--- src/rtl/pwm_pkg.sv ---
// Shared PWM definitions: dead-time FSM state encoding and default widths
// used by the PWM generator and the dead-time inserter.
package pwm_pkg;

    localparam int PWM_DEAD_W_DEF = 4;
    localparam int PWM_CNT_W_DEF  = 4;

    typedef enum logic [2:0] {
        S_OFF   = 3'd0,
        S_LS    = 3'd1,
        S_DT_H  = 3'd2,
        S_HS    = 3'd3,
`ifdef PWM_DEADTIME_FAULT_EN
        S_DT_L  = 3'd4,
        S_FAULT = 3'd5
`else
        S_DT_L  = 3'd4
`endif
    } pwm_dt_state_t;

    function automatic logic is_dead_state(input pwm_dt_state_t s);
        return (s == S_DT_H) || (s == S_DT_L);
    endfunction

endpackage

--- src/rtl/pwm_dt_timer.sv ---
// Loadable down-counter for the dead interval; holds at zero instead of wrapping.
module pwm_dt_timer #(
    parameter int W = 4
) (
    input  logic         i_clk,
    input  logic         i_rst,
    input  logic         i_load,
    input  logic [W-1:0] i_load_val,
    output logic         o_done
);

    logic [W-1:0] r_count;

    always_ff @(posedge i_clk) begin
        if (i_rst) begin
            r_count <= '0;
        end else if (i_load) begin
            r_count <= i_load_val;
        end else if (r_count != '0) begin
            r_count <= r_count - 1'b1;
        end
    end

    assign o_done = (r_count == '0);

endmodule

--- src/rtl/pwm_deadtime.sv ---
// Dead-time inserter: turns a single-ended PWM stream into a non-overlapping HS/LS pair.
// Optional latching fault shutdown is built in when PWM_DEADTIME_FAULT_EN is defined.
//
// state   | meaning
// S_OFF   | after reset, both drives off
// S_LS    | low side on
// S_DT_H  | dead interval heading towards high side
// S_HS    | high side on
// S_DT_L  | dead interval heading towards low side
// S_FAULT | fault latched, both off until reset (fault build only)
module pwm_deadtime
    import pwm_pkg::*;
#(
    parameter int DEAD_W = PWM_DEAD_W_DEF
) (
    input  logic              i_clk,
    input  logic              i_rst,
    input  logic              i_pwm_in,
    input  logic [DEAD_W-1:0] i_dead,
`ifdef PWM_DEADTIME_FAULT_EN
    input  logic              i_fault,
    output logic              o_fault_latched,
`endif
    output logic              o_hs,
    output logic              o_ls,
    output logic              o_busy
);

    pwm_dt_state_t     r_state;
    pwm_dt_state_t     w_next;
    logic              r_pwm_q;
    logic              w_load;
    logic              w_done;
    logic [DEAD_W-1:0] w_load_val;

    // A dead time of 0 behaves as 1, so the counter preload is max(DEAD,1)-1.
    assign w_load_val = (i_dead == '0) ? '0 : i_dead - 1'b1;

    pwm_dt_timer #(
        .W (DEAD_W)
    ) u_timer (
        .i_clk      (i_clk),
        .i_rst      (i_rst),
        .i_load     (w_load),
        .i_load_val (w_load_val),
        .o_done     (w_done)
    );

    always_comb begin
        w_next = r_state;
        w_load = 1'b0;
        case (r_state)
            S_OFF: begin
                w_next = r_pwm_q ? S_DT_H : S_DT_L;
                w_load = 1'b1;
            end
            S_LS: begin
                if (r_pwm_q) begin
                    w_next = S_DT_H;
                    w_load = 1'b1;
                end
            end
            S_HS: begin
                if (!r_pwm_q) begin
                    w_next = S_DT_L;
                    w_load = 1'b1;
                end
            end
            S_DT_H, S_DT_L: begin
                // Short pulses/gaps are absorbed: the side is chosen from pwm_q at expiry.
                if (w_done) begin
                    w_next = r_pwm_q ? S_HS : S_LS;
                end
            end
`ifdef PWM_DEADTIME_FAULT_EN
            S_FAULT: w_next = S_FAULT;
`endif
            default: w_next = S_OFF;
        endcase
`ifdef PWM_DEADTIME_FAULT_EN
        if (i_fault) begin
            w_next = S_FAULT;
            w_load = 1'b0;
        end
`endif
    end

    // Outputs decode the next state so they line up with the state register.
    always_ff @(posedge i_clk) begin
        if (i_rst) begin
            r_state         <= S_OFF;
            r_pwm_q         <= 1'b0;
            o_hs            <= 1'b0;
            o_ls            <= 1'b0;
            o_busy          <= 1'b0;
`ifdef PWM_DEADTIME_FAULT_EN
            o_fault_latched <= 1'b0;
`endif
        end else begin
            r_state         <= w_next;
            r_pwm_q         <= i_pwm_in;
            o_hs            <= (w_next == S_HS);
            o_ls            <= (w_next == S_LS);
            o_busy          <= is_dead_state(w_next);
`ifdef PWM_DEADTIME_FAULT_EN
            o_fault_latched <= o_fault_latched | (w_next == S_FAULT);
`endif
        end
    end

endmodule

--- config.mk ---
export PLATFORM = ihp-sg13g2
export DESIGN_NAME = pwm_deadtime
export DESIGN_NICKNAME = d
export VERILOG_FILES = /design/src/rtl/pwm_pkg.sv /design/src/rtl/pwm_dt_timer.sv /design/src/rtl/pwm_deadtime.sv
export SDC_FILE = /design/constraint.sdc
export NUM_CORES = 1
export LEC_CHECK = 0
export BUFFER_PORTS_ARGS = -buffer_cell sg13g2_buf_2
export CORE_AREA = 18 18 81 84
export DETAILED_ROUTE_END_ITERATION = 10
export DIE_AREA = 0 0 99 102
export GPL_TIMING_DRIVEN = 1
export PLACE_DENSITY = 0.52
export SLEW_MARGIN = 40
export SYNTH_ARGS = -nofsm -noshare
export SYNTH_HDL_FRONTEND = slang
export SYNTH_HIERARCHICAL = 1
export SYNTH_SLANG_ARGS = --single-unit
--- constraint.sdc ---
create_clock -name i_clk -period 1.34 [get_ports i_clk]
set_input_delay 0.268 -clock i_clk [delete_from_list [all_inputs] [get_ports i_clk]]
set_output_delay 0.268 -clock i_clk [all_outputs]
set_load 0.02 [all_outputs]
Word level (Yosys, flattened, before mapping)

Cells that the tools add are included.

Add/sub/neg operators: 2
Equal/unequal tests: 8
Multiplexer cells: 12
Reductions and logical operators: 7

Operators by type and width:

| operator                                                           | number |
|---|---|
| 3-bit by 2-bit == test with 1-bit output, second input constant    | 4 |
| 3-bit two-way mux                                                  | 4 |
| 4-bit two-way mux                                                  | 3 |
| 3-bit case mux with 4 select lines                                 | 1 |
| 4-bit zero test                                                    | 2 |
| 4-bit by 1-bit subtractor with 4-bit output, second input constant | 2 |
| 3-bit by 1-bit == test with 1-bit output, second input constant    | 2 |
| 3-bit == test, second input constant                               | 2 |
| 4-bit nonzero test                                                 | 1 |
| 3-bit zero test                                                    | 1 |
| 1-bit case mux with 3 select lines                                 | 1 |
| 1-bit two-way mux                                                  | 2 |
| 2-bit two-way mux                                                  | 1 |
| 2-bit nonzero test                                                 | 1 |
| 2-bit OR reduction                                                 | 1 |
| 1-bit logical OR                                                   | 1 |

Flip-flop bits (word level): 11
Bits of input ports: 7
Logic and storage cells: 35

Logic depth before layout (Yosys ltp)

Gate-level depths: netlist of the first run.

Depth in word-level cells: 5
Depth in mapped cells: 6

Hierarchy

The synthesis of the first run kept the hierarchy.

Modules (own cells, without submodules):

| module       | times used | cells an instance | area each (um^2) |
|---|---|---|---|
| pwm_deadtime | 1          | 58                | 869.0 |
| pwm_dt_timer | 1          | 25                | 413.6 |

Least setup slack after synthesis of the first run

OpenSTA, ideal clock, no wires.

Path kind: register to register
Start: register u_timer.r_count[1]
End: register r_state[0]
Arrival time: 0.869 ns
Required time: 1.201 ns
Setup slack: 0.332 ns
Cell stages (with the launch flop): 5
Buffers on the path: 0
Period minus slack after synthesis: 1.008 ns
Cells stage by stage: dfrbpq_1 nor4_2 and2_1 a22oi_1 a221oi_1

Longest elaborated chain between the ends: 3

Ends and longest elaborated chain:

| element                            | line                | source |
|---|---|---|
| start: declaration                 | pwm_dt_timer.sv:12  | `logic [W-1:0] r_count;` |
| start signal: assignment           | pwm_dt_timer.sv:18  | `r_count <= i_load_val;` |
| start signal: assignment           | pwm_dt_timer.sv:20  | `r_count <= r_count - 1'b1;` |
| 4-bit zero test                    | pwm_dt_timer.sv:24  | `assign o_done = (r_count == '0);` |
| via w_done                         | pwm_deadtime.sv:33  | `logic w_done;` |
| 3-bit two-way mux                  | pwm_deadtime.sv:71  | `if (w_done) begin` |
| 3-bit case mux with 4 select lines | pwm_deadtime.sv:52  | `case (r_state)` |
| end signal: assignment             | pwm_deadtime.sv:100 | `r_state <= w_next;` |
| end: declaration                   | pwm_deadtime.sv:29  | `pwm_dt_state_t r_state;` |

The timed path passes the listed nets, and every way through them passes these cells.
A chain may end at the register's enable or synchronous reset.

Worst setup path after layout of the first run

Start: register r_state[0]
End: register u_timer.r_count[2]

Longest elaborated chain between the ends: 3
Elaborated cells on any way between the ends: 6

Ends and longest elaborated chain:

| element                                                                | line               | source |
|---|---|---|
| 3-bit by 2-bit == test with 1-bit output, or another cell as far along | pwm_deadtime.sv:52 |  |
| 1-bit case mux with 3 select lines (*)                                 | pwm_deadtime.sv:52 |  |
| via w_load                                                             | pwm_deadtime.sv:32 | `logic w_load;` |
| 4-bit two-way mux / 2-bit nonzero test (equally long branches)         | n/a                |  |

Mark *: on every way through the listed nets, which the timed path passes. The rest lies on a longest branch.

==> impl_metrics.ini, run 1 <==
[critical_path]
cp_slowest_stage_delay_ns = 0.27
start_kind = register
path_delay_family = simple AND/OR/NAND/NOR gates
path_buf_inv = 1
arrival_ns = 1.17
startpoint = r_state[0]
regToRegSetupSlack_ns = 0.23
path_class = register to register
cp.depth = 6
crit_required_ns = 1.40
cp_max_fo = 8
r2r_end = u_timer/r_count[2]
crit_path_cell_trace = nor2b_1, xor2_1, nor2_1, inv_1, o21ai_1, a21oi_1
end_kind = register
crit_end = u_timer/r_count[2]
reg2reg_depth = 6
cp_slowest_cell = dfrbpq_1
rr_startpoint = r_state[0]

[pwr]
power.leakage_nw = 163
seq_power_share_pct = 54.7
p_int_uw = 788
powerDensity_nw_per_um2 = 769
vdd_drop_max_mv = 12.0
netSwitchingFraction_pct = 29.0
power_frac_comb_pct = 35.0
clkPwrFrac_pct = 10.2
p_sw_uw = 323

[die]
rows = 17
fp.dieW_um = 99
fp.coreArea_um2 = 4010
start_util_pct = 32.0
tap_cells = 0
fp.dieH_um = 102
ioPinCount = 10
die_area_um2 = 10100

[routing]
drtAntennaViolNets = 0
first_pass_iters = 4
drcViolationCount = 0
wl_metal2_um = 1130
wl_metal4_um = 65
num_vias = 594
wirelength_um = 1980
viasPerCell = 5.50
wl_metal3_um = 780
wl_per_cell_um = 18.3
drt_iter0_markers = 71

[sta]
min_period_over_period_pct = 82.8
hold_viol_final = 0
slew-limit-headroom_pct = 89.1
setup_viol = 0
rsz0062_at_grt = no
drv_fanout = 0
hold_slack_ns = 0.249
fin_crit_ns = 1.11
fmax_mhz = 901
drv_slew = 0
final.setup.tns_ns = 0
worst_pin_slew_ns = 0.274
finalClockSkew_ns = 0.00502

[yosys]
syn_area_um2 = 1280
synthTopCellsByCount = dfrbpq_1 (11), nor2_1 (9), a21oi_1 (8), nor2b_1 (8)
synth_top_cell_area_share_pct = 42.0
synth_cell_types = 26
netlist_instances = 83
yosys-top-cells-area = dfrbpq_1 (42%), a21oi_1 (5.7%), nor2b_1 (5.7%)
yosys.area.top_type = dfrbpq_1
syn_area_per_cell_um2 = 15.5
seq_area_frac_synth_pct = 42.0
ys_ff_latch = 11
synth_flop_cell = dfrbpq_1
yosysWarnings = 4
synth.most_common_cell = dfrbpq_1

[finish]
fin_nets = 116
syn_to_final_growth_pct = 12.6
insertedDiodeCount = 0
drive_gt1_share_pct = 15.7
post-route-util_pct = 36.0
design_area_um2 = 1440

[clock_network]
clk_latency_ns = 0.16
cts.htree.levels = 1
clock-sinks = 11
cts_tree = done
clk_pin_slew_ns = 0.07
cts_inserted_buffers = 3
clk_path_buf_depth = 2
cts-root-buf = buf_2
cts_resized = 0
cts_setup_buffers = 0
ctsHoldBuffers = 0

[global_route]
grt-ovfl-total = 0
grt_pass1_vias = 583
grt_max_degree = 9
antenna_found_initial = 0
grt_util_all_layers_pct = 3.01
grt_pass1_wl_um = 3320

[run]
cap_violations = 0

[placement]
dpl.hpwl_um = 1560
numPortBuffers = 9
gp_congestion = 0.455
dpl_cell_area_um2 = 1410

[min_path]
whs_path_depth = 2
hp-class = primary input to register

[run_status]
outcome = finished clean
==> area by class of cell <==
class                      instances  area, um^2
fill                             273        2570
tie                               11        79.8
clock inverter                     1        5.44
sequential                        11         539
multi-input combinational         65         659
timing repair buffer              14         118
inverter                           3        16.3
clock buffer                       3        27.2
==> kinds of logic (layout without fill, tap and decap cells) <==
group | after synthesis | after routing | share of synthesized area [%]
buffers and inverters | 5 | 21 | 5.52
other | 2 | 11 | 1.13
AOI/OAI and AO/OA | 19 | 19 | 15.0
muxes | 2 | 2 | 2.83
DFF | 11 | 11 | 42.0
xor gates and xnor gates | 2 | 2 | 2.26
and+or+nand+nor | 42 | 42 | 31.3
==> power groups by stage <==
stage	Combinational [mW]	Clock [mW]	Sequential [mW]
2_1_floorplan	0.317	0	0.614
3_3_place_gp	0.384	0	0.616
3_5_place_dp	0.385	0	0.616
4_1_cts	0.389	0.121	0.608
5_1_grt	0.441	0.137	0.614
6_report	0.389	0.114	0.608
==> through the flow <==
step           power [mW]  cells  setup WS [ns]
2_1_floorplan       0.931     92          0.332
3_3_place_gp         1.00    104          0.268
3_5_place_dp         1.00    104          0.260
4_1_cts              1.12    108          0.236
5_1_grt              1.19    108          0.133
6_report             1.11    108          0.230
==> flip-flops by register name, indices dropped and copies added, names as in the netlist <==
register / flops
u_timer/r_count: 4
r_state: 3
r_pwm_q: 1
o_busy: 1
o_ls: 1
o_hs: 1
==> worst min-delay path by stage <==
stage                     startpoint    endpoint  slack, ns
after CTS                   i_pwm_in     r_pwm_q       0.24
after floorplan              r_pwm_q        o_hs       0.31
final                       i_pwm_in     r_pwm_q       0.25
after global routing        i_pwm_in     r_pwm_q       0.23
after detailed placement  r_state[2]  r_state[1]       0.39
after global placement    r_state[2]  r_state[1]       0.39
==> metal layers <==
metal	GRT usage, %	vias to the layer above	share of wire (%)
Metal1	-	329	-
Metal2	7.38	253	57
Metal3	4.91	12	39
Metal4	0	0	3.3
Metal5	0	-	0
==> cell usage in the layout, fill, tap and decap left out, drive strengths merged, types with 3 or more instances in the layout <==
cell,n
buf,17
dfrbpq,11
tiehi,11
nor2,10
a21oi,9
nor2b,8
o21ai,5
nand2b,5
nand2,5
nand3b,4
inv,4
a22oi,3
or3,3
Note: power is estimated with default switching activity, not from simulation.
==> run 2, diff against run 1 <==
Settings changed: PLACE_DENSITY 0.52 to 0.54.
Clock period 1.34 ns to 0.91 ns, I/O delays scaled along.
==> run 2 against run 1 <==
  * The flow now finishes with violations (setup timing)
  * Clock power up 58%
  * Final cell count up 11%
  * Sequential cell count unchanged
  * Fmax up 15%
  * Cell area up 8.9%
  * Combinational power up 96%
  * Sequential power up 44%
  * Hold slack worse by 0.088 ns
  * Clock-buffer cell count unchanged
  * Non-clock buffer count up 12
  * Critical path depth down 1
  * Die area unchanged
  * Critical path type unchanged
  * Highest routed layer unchanged
==> impl_metrics.ini, run 2 (synthesis results as in run 1) <==
[sta]
fin_crit_ns = 0.965
rsz0062_at_grt = yes
worst_pin_slew_ns = 0.179
drv_slew = 0
drv_fanout = 0
final.setup.tns_ns = -0.150
hold_viol_final = 0
hold_slack_ns = 0.161
setup_ws_ns = -0.0554
min_period_over_period_pct = 106
setup_viol = 5
slew-limit-headroom_pct = 92.9
finalClockSkew_ns = 0.00277
fmax_mhz = 1040

[global_route]
antenna_found_initial = 0
grt_util_all_layers_pct = 3.27
grt_pass1_wl_um = 3560
grt_max_degree = 9
grt-ovfl-total = 0
grt_pass1_vias = 607

[finish]
fin_cells = 120
final_common_cell = buf_2
num-fill-cells = 262
syn_to_final_growth_pct = 22.6
post-route-util_pct = 39.2
design_area_um2 = 1570
final_cell_mix = buf_2 (15), buf_1 (13), tiehi (11)
largestRegisters = u_timer/r_count: 4 flops, r_state: 3 flops
drive_gt1_share_pct = 25.0
largest_reg_flops = 4
top_register = u_timer/r_count
insertedDiodeCount = 0
fin_nets = 128

[critical_path]
arrival_ns = 1.02
start_kind = register
cp_max_fo = 7
end_kind = register
crit_required_ns = 0.96
path_class = register to register

[placement]
gp_congestion = 0.474
preCtsSetupSlack_ns = -0.0750
dpl.hpwl_um = 1690
place_inst = 112
dpl_cell_area_um2 = 1480
numPortBuffers = 9

[routing]
wl_metal2_um = 1270
wl_metal4_um = 7
wl_per_cell_um = 18.5
first_pass_iters = 4
wl_metal3_um = 939
viasPerCell = 5.03
drcViolationCount = 0
num_vias = 603
drt_iter0_markers = 27
drtAntennaViolNets = 0
wirelength_um = 2220

[die]
fp.coreArea_um2 = 4010
start_util_pct = 32.0
fp.dieW_um = 99
ioPinCount = 10
die_area_um2 = 10100
rows = 17
tap_cells = 0
fp.dieH_um = 102

[clock_network]
clk_latency_ns = 0.17
clk_path_buf_depth = 2
ctsHoldBuffers = 0
clock-sinks = 11
cts_tree = done
cts-root-buf = buf_2
cts.htree.levels = 1
cts_inserted_buffers = 3
clk_pin_slew_ns = 0.07

[pwr]
vdd_drop_max_mv = 4.83
power.leakage_nw = 158
p_total_mw = 1.82
powerDensity_nw_per_um2 = 1150

[run_status]
violations = setup timing
outcome = finished, violations left

[run]
cap_violations = 0

[min_path]
hp-class = primary input to register
run 2: path summary, 6_finish.rpt:
| check | startpoint | endpoint | slack, ns | cells past startpoint |
|---|---|---|---|---|
| worst min-delay path | i_pwm_in | r_pwm_q | 0.16 | 2 |
| worst max-delay path | u_timer/r_count[2] | o_ls | -0.06 | 5 |
| worst max register to register | u_timer/r_count[2] | o_ls | -0.06 | 5 |
| worst min register to register | u_timer/r_count[3] | u_timer/r_count[3] | 0.42 | 3 |
run 2: final cells by class:
class                           count  area (um^2)  area share, %
Timing Repair Buffer               26          218           13.8
Inverter                            3         16.3           1.04
Tie cell                           11         79.8           5.07
Clock buffer                        3         27.2           1.73
Sequential cell                    11          544           34.6
Clock inverter                      1         5.44          0.346
Multi-Input combinational cell     65          682           43.4
run 2: critical path, cell delays in order, from the launching register on:
cell      delay, ns
dfrbpq_2       0.21
nor4_2         0.19
buf_4          0.17
nand3b_1       0.09
a21o_1         0.13
a21oi_2        0.05
run 2: per-layer routing:
layer / track usage (%) / up-vias / share of wire (%)
Metal1: - / 353 / -
Metal2: 8.42 / 244 / 57
Metal3: 5.02 / 6 / 42
Metal4: 0 / 0 / 0.32
Metal5: 0 / - / 0
run 2: repair_timing:
item / 4_1_cts / 5_1_grt
resized for setup: 4 / 5
hold endpoints to repair: 0 / 0
pin swaps: 6 / 3
endpoints found under the setup margin: 5 / 10
setup buffers: 3 / 1
run 2: report_power, final:
part           internal, mW  total (mW)  switching [mW]
clock network        0.0695       0.180           0.110
logic                 0.381       0.761           0.379
registers             0.823       0.875          0.0525
==> run 3, diff against run 2 <==
Clock period 0.91 ns to 0.8 ns, I/O delays scaled along.
==> run 3 against run 2 <==
  * The flow still finishes with violations (setup timing)
  * Largest power group unchanged
  * Largest cell class unchanged
  * Global-route usage grew 0.25 points
  * Hold slack lost 0.021 ns
  * Final cell count increased by 3.3%
  * Sequential power is 14% higher
  * Highest routed layer unchanged
==> impl_metrics.ini, run 3 (synthesis results as in run 1) <==
[run_status]
outcome = finished, violations left
violations = setup timing

[placement]
place_inst = 115
dpl_cell_area_um2 = 1520
gp_congestion = 0.490
numPortBuffers = 9
dpl.hpwl_um = 1810

[pwr]
powerDensity_nw_per_um2 = 1290
power.leakage_nw = 153
seq_power_share_pct = 48.2
vdd_drop_max_mv = 9.51
p_sw_uw = 628
p_total_mw = 2.07
power_frac_comb_pct = 42.1
p_int_mw = 1.44
netSwitchingFraction_pct = 30.3
clkPwrFrac_pct = 9.7

[die]
fp.dieW_um = 99
die_area_um2 = 10100
fp.dieH_um = 102
start_util_pct = 32.0
ioPinCount = 10
tap_cells = 0
rows = 17
fp.coreArea_um2 = 4010

[finish]
final_common_cell = buf_2
insertedDiodeCount = 0
register_area_um2 = 544
fin_nets = 132
post-route-util_pct = 39.9
drive_gt1_share_pct = 25.8
multi_input_area_um2 = 679
fin_cells = 124
syn_to_final_growth_pct = 24.6
largestRegisters = u_timer/r_count: 4 flops, r_state: 3 flops
final_cell_mix = buf_2 (18), buf_1 (15), tiehi (11)
largest_reg_flops = 4
design_area_um2 = 1600
top_register = u_timer/r_count
num-fill-cells = 280

[global_route]
grt_util_all_layers_pct = 3.53
grt_pass1_wl_um = 3920
grt_pass1_vias = 664
grt_max_degree = 9
antenna_found_initial = 0
grt-ovfl-total = 0

[clock_network]
cts_inserted_buffers = 3
clock-sinks = 11
clk_path_buf_depth = 2
ctsHoldBuffers = 0
cts-root-buf = buf_2
clk_latency_ns = 0.17
cts.htree.levels = 1
clk_pin_slew_ns = 0.07
cts_tree = done

[routing]
num_vias = 657
drt_iter0_markers = 39
drtAntennaViolNets = 0
drcViolationCount = 0
wl_metal2_um = 1380
wl_per_cell_um = 19.2
first_pass_iters = 4
wirelength_um = 2380
viasPerCell = 5.30
wl_metal4_um = 57
wl_metal3_um = 944

[run]
cap_violations = 0

[sta]
setup_ws_ns = -0.129
hold_viol_final = 0
drv_slew = 0
setup_viol = 10
final.setup.tns_ns = -0.939
rsz0062_at_grt = yes
min_period_over_period_pct = 116
finalClockSkew_ns = 0.00843
worst_pin_slew_ns = 0.187
slew-limit-headroom_pct = 92.5
fin_crit_ns = 0.929
fmax_mhz = 1080
drv_fanout = 0

[critical_path]
end_kind = register
arrival_ns = 0.95
crit_required_ns = 0.82
path_class = register to register
cp_max_fo = 4
start_kind = register

[min_path]
hp-class = primary input to register
run 3: metal layers:
layer | track usage, % | up-vias | share of wire, %
Metal4 | 0.141 | 0 | 2.4
Metal5 | 0 | - | 0
Metal2 | 9.26 | 285 | 58
Metal1 | - | 362 | -
Metal3 | 5.13 | 10 | 40
run 3: final cells by class:
type / instances / area share [%]
clock buffer: 3 / 1.70
clock inverter: 1 / 0.341
inverter: 3 / 1.14
multi-input combinational: 65 / 42.5
sequential: 11 / 34.1
tie: 11 / 4.99
timing repair buffer: 30 / 15.3
run 3: repair_timing:
item | CTS | global route
gates resized for setup | 2 | 1
setup endpoints to repair | 10 | 10
setup buffers | 4 | 2
pin swaps | 7 | 4
endpoints found under the hold margin | 0 | 0
run 3: final timing paths:
kind	start	to	slack, ns	cells after the start
setup reg to reg	u_timer/r_count[0]	r_state[0]	-0.13	4
setup / recovery	u_timer/r_count[0]	r_state[0]	-0.13	4
hold / removal	i_pwm_in	r_pwm_q	0.14	2
hold reg to reg	r_pwm_q	o_hs	0.39	3
run 3: power by group through the flow:
stage,Clock (mW),Sequential [mW],Combinational (mW)
after global routing,0.229,1.01,0.964
after CTS,0.213,0.998,0.839
after floorplan,0,1.04,0.545
after global placement,0,1.01,0.761
final,0.201,0.997,0.871
after detailed placement,0,1.01,0.783
run 3: through the flow:
step,setup slack [ns],hold slack [ns]
after floorplan,-0.180,0.210
after global placement,-0.144,0.314
after detailed placement,-0.144,0.315
after CTS,-0.144,0.133
after global routing,-0.229,0.132
final,-0.129,0.140
run 3: worst max-delay path, stage by stage, from the launching register on:
cell      delay [ns]
dfrbpq_2        0.21
nor4_2          0.20
and2_2          0.16
nand2_2         0.05
a221oi_1        0.15
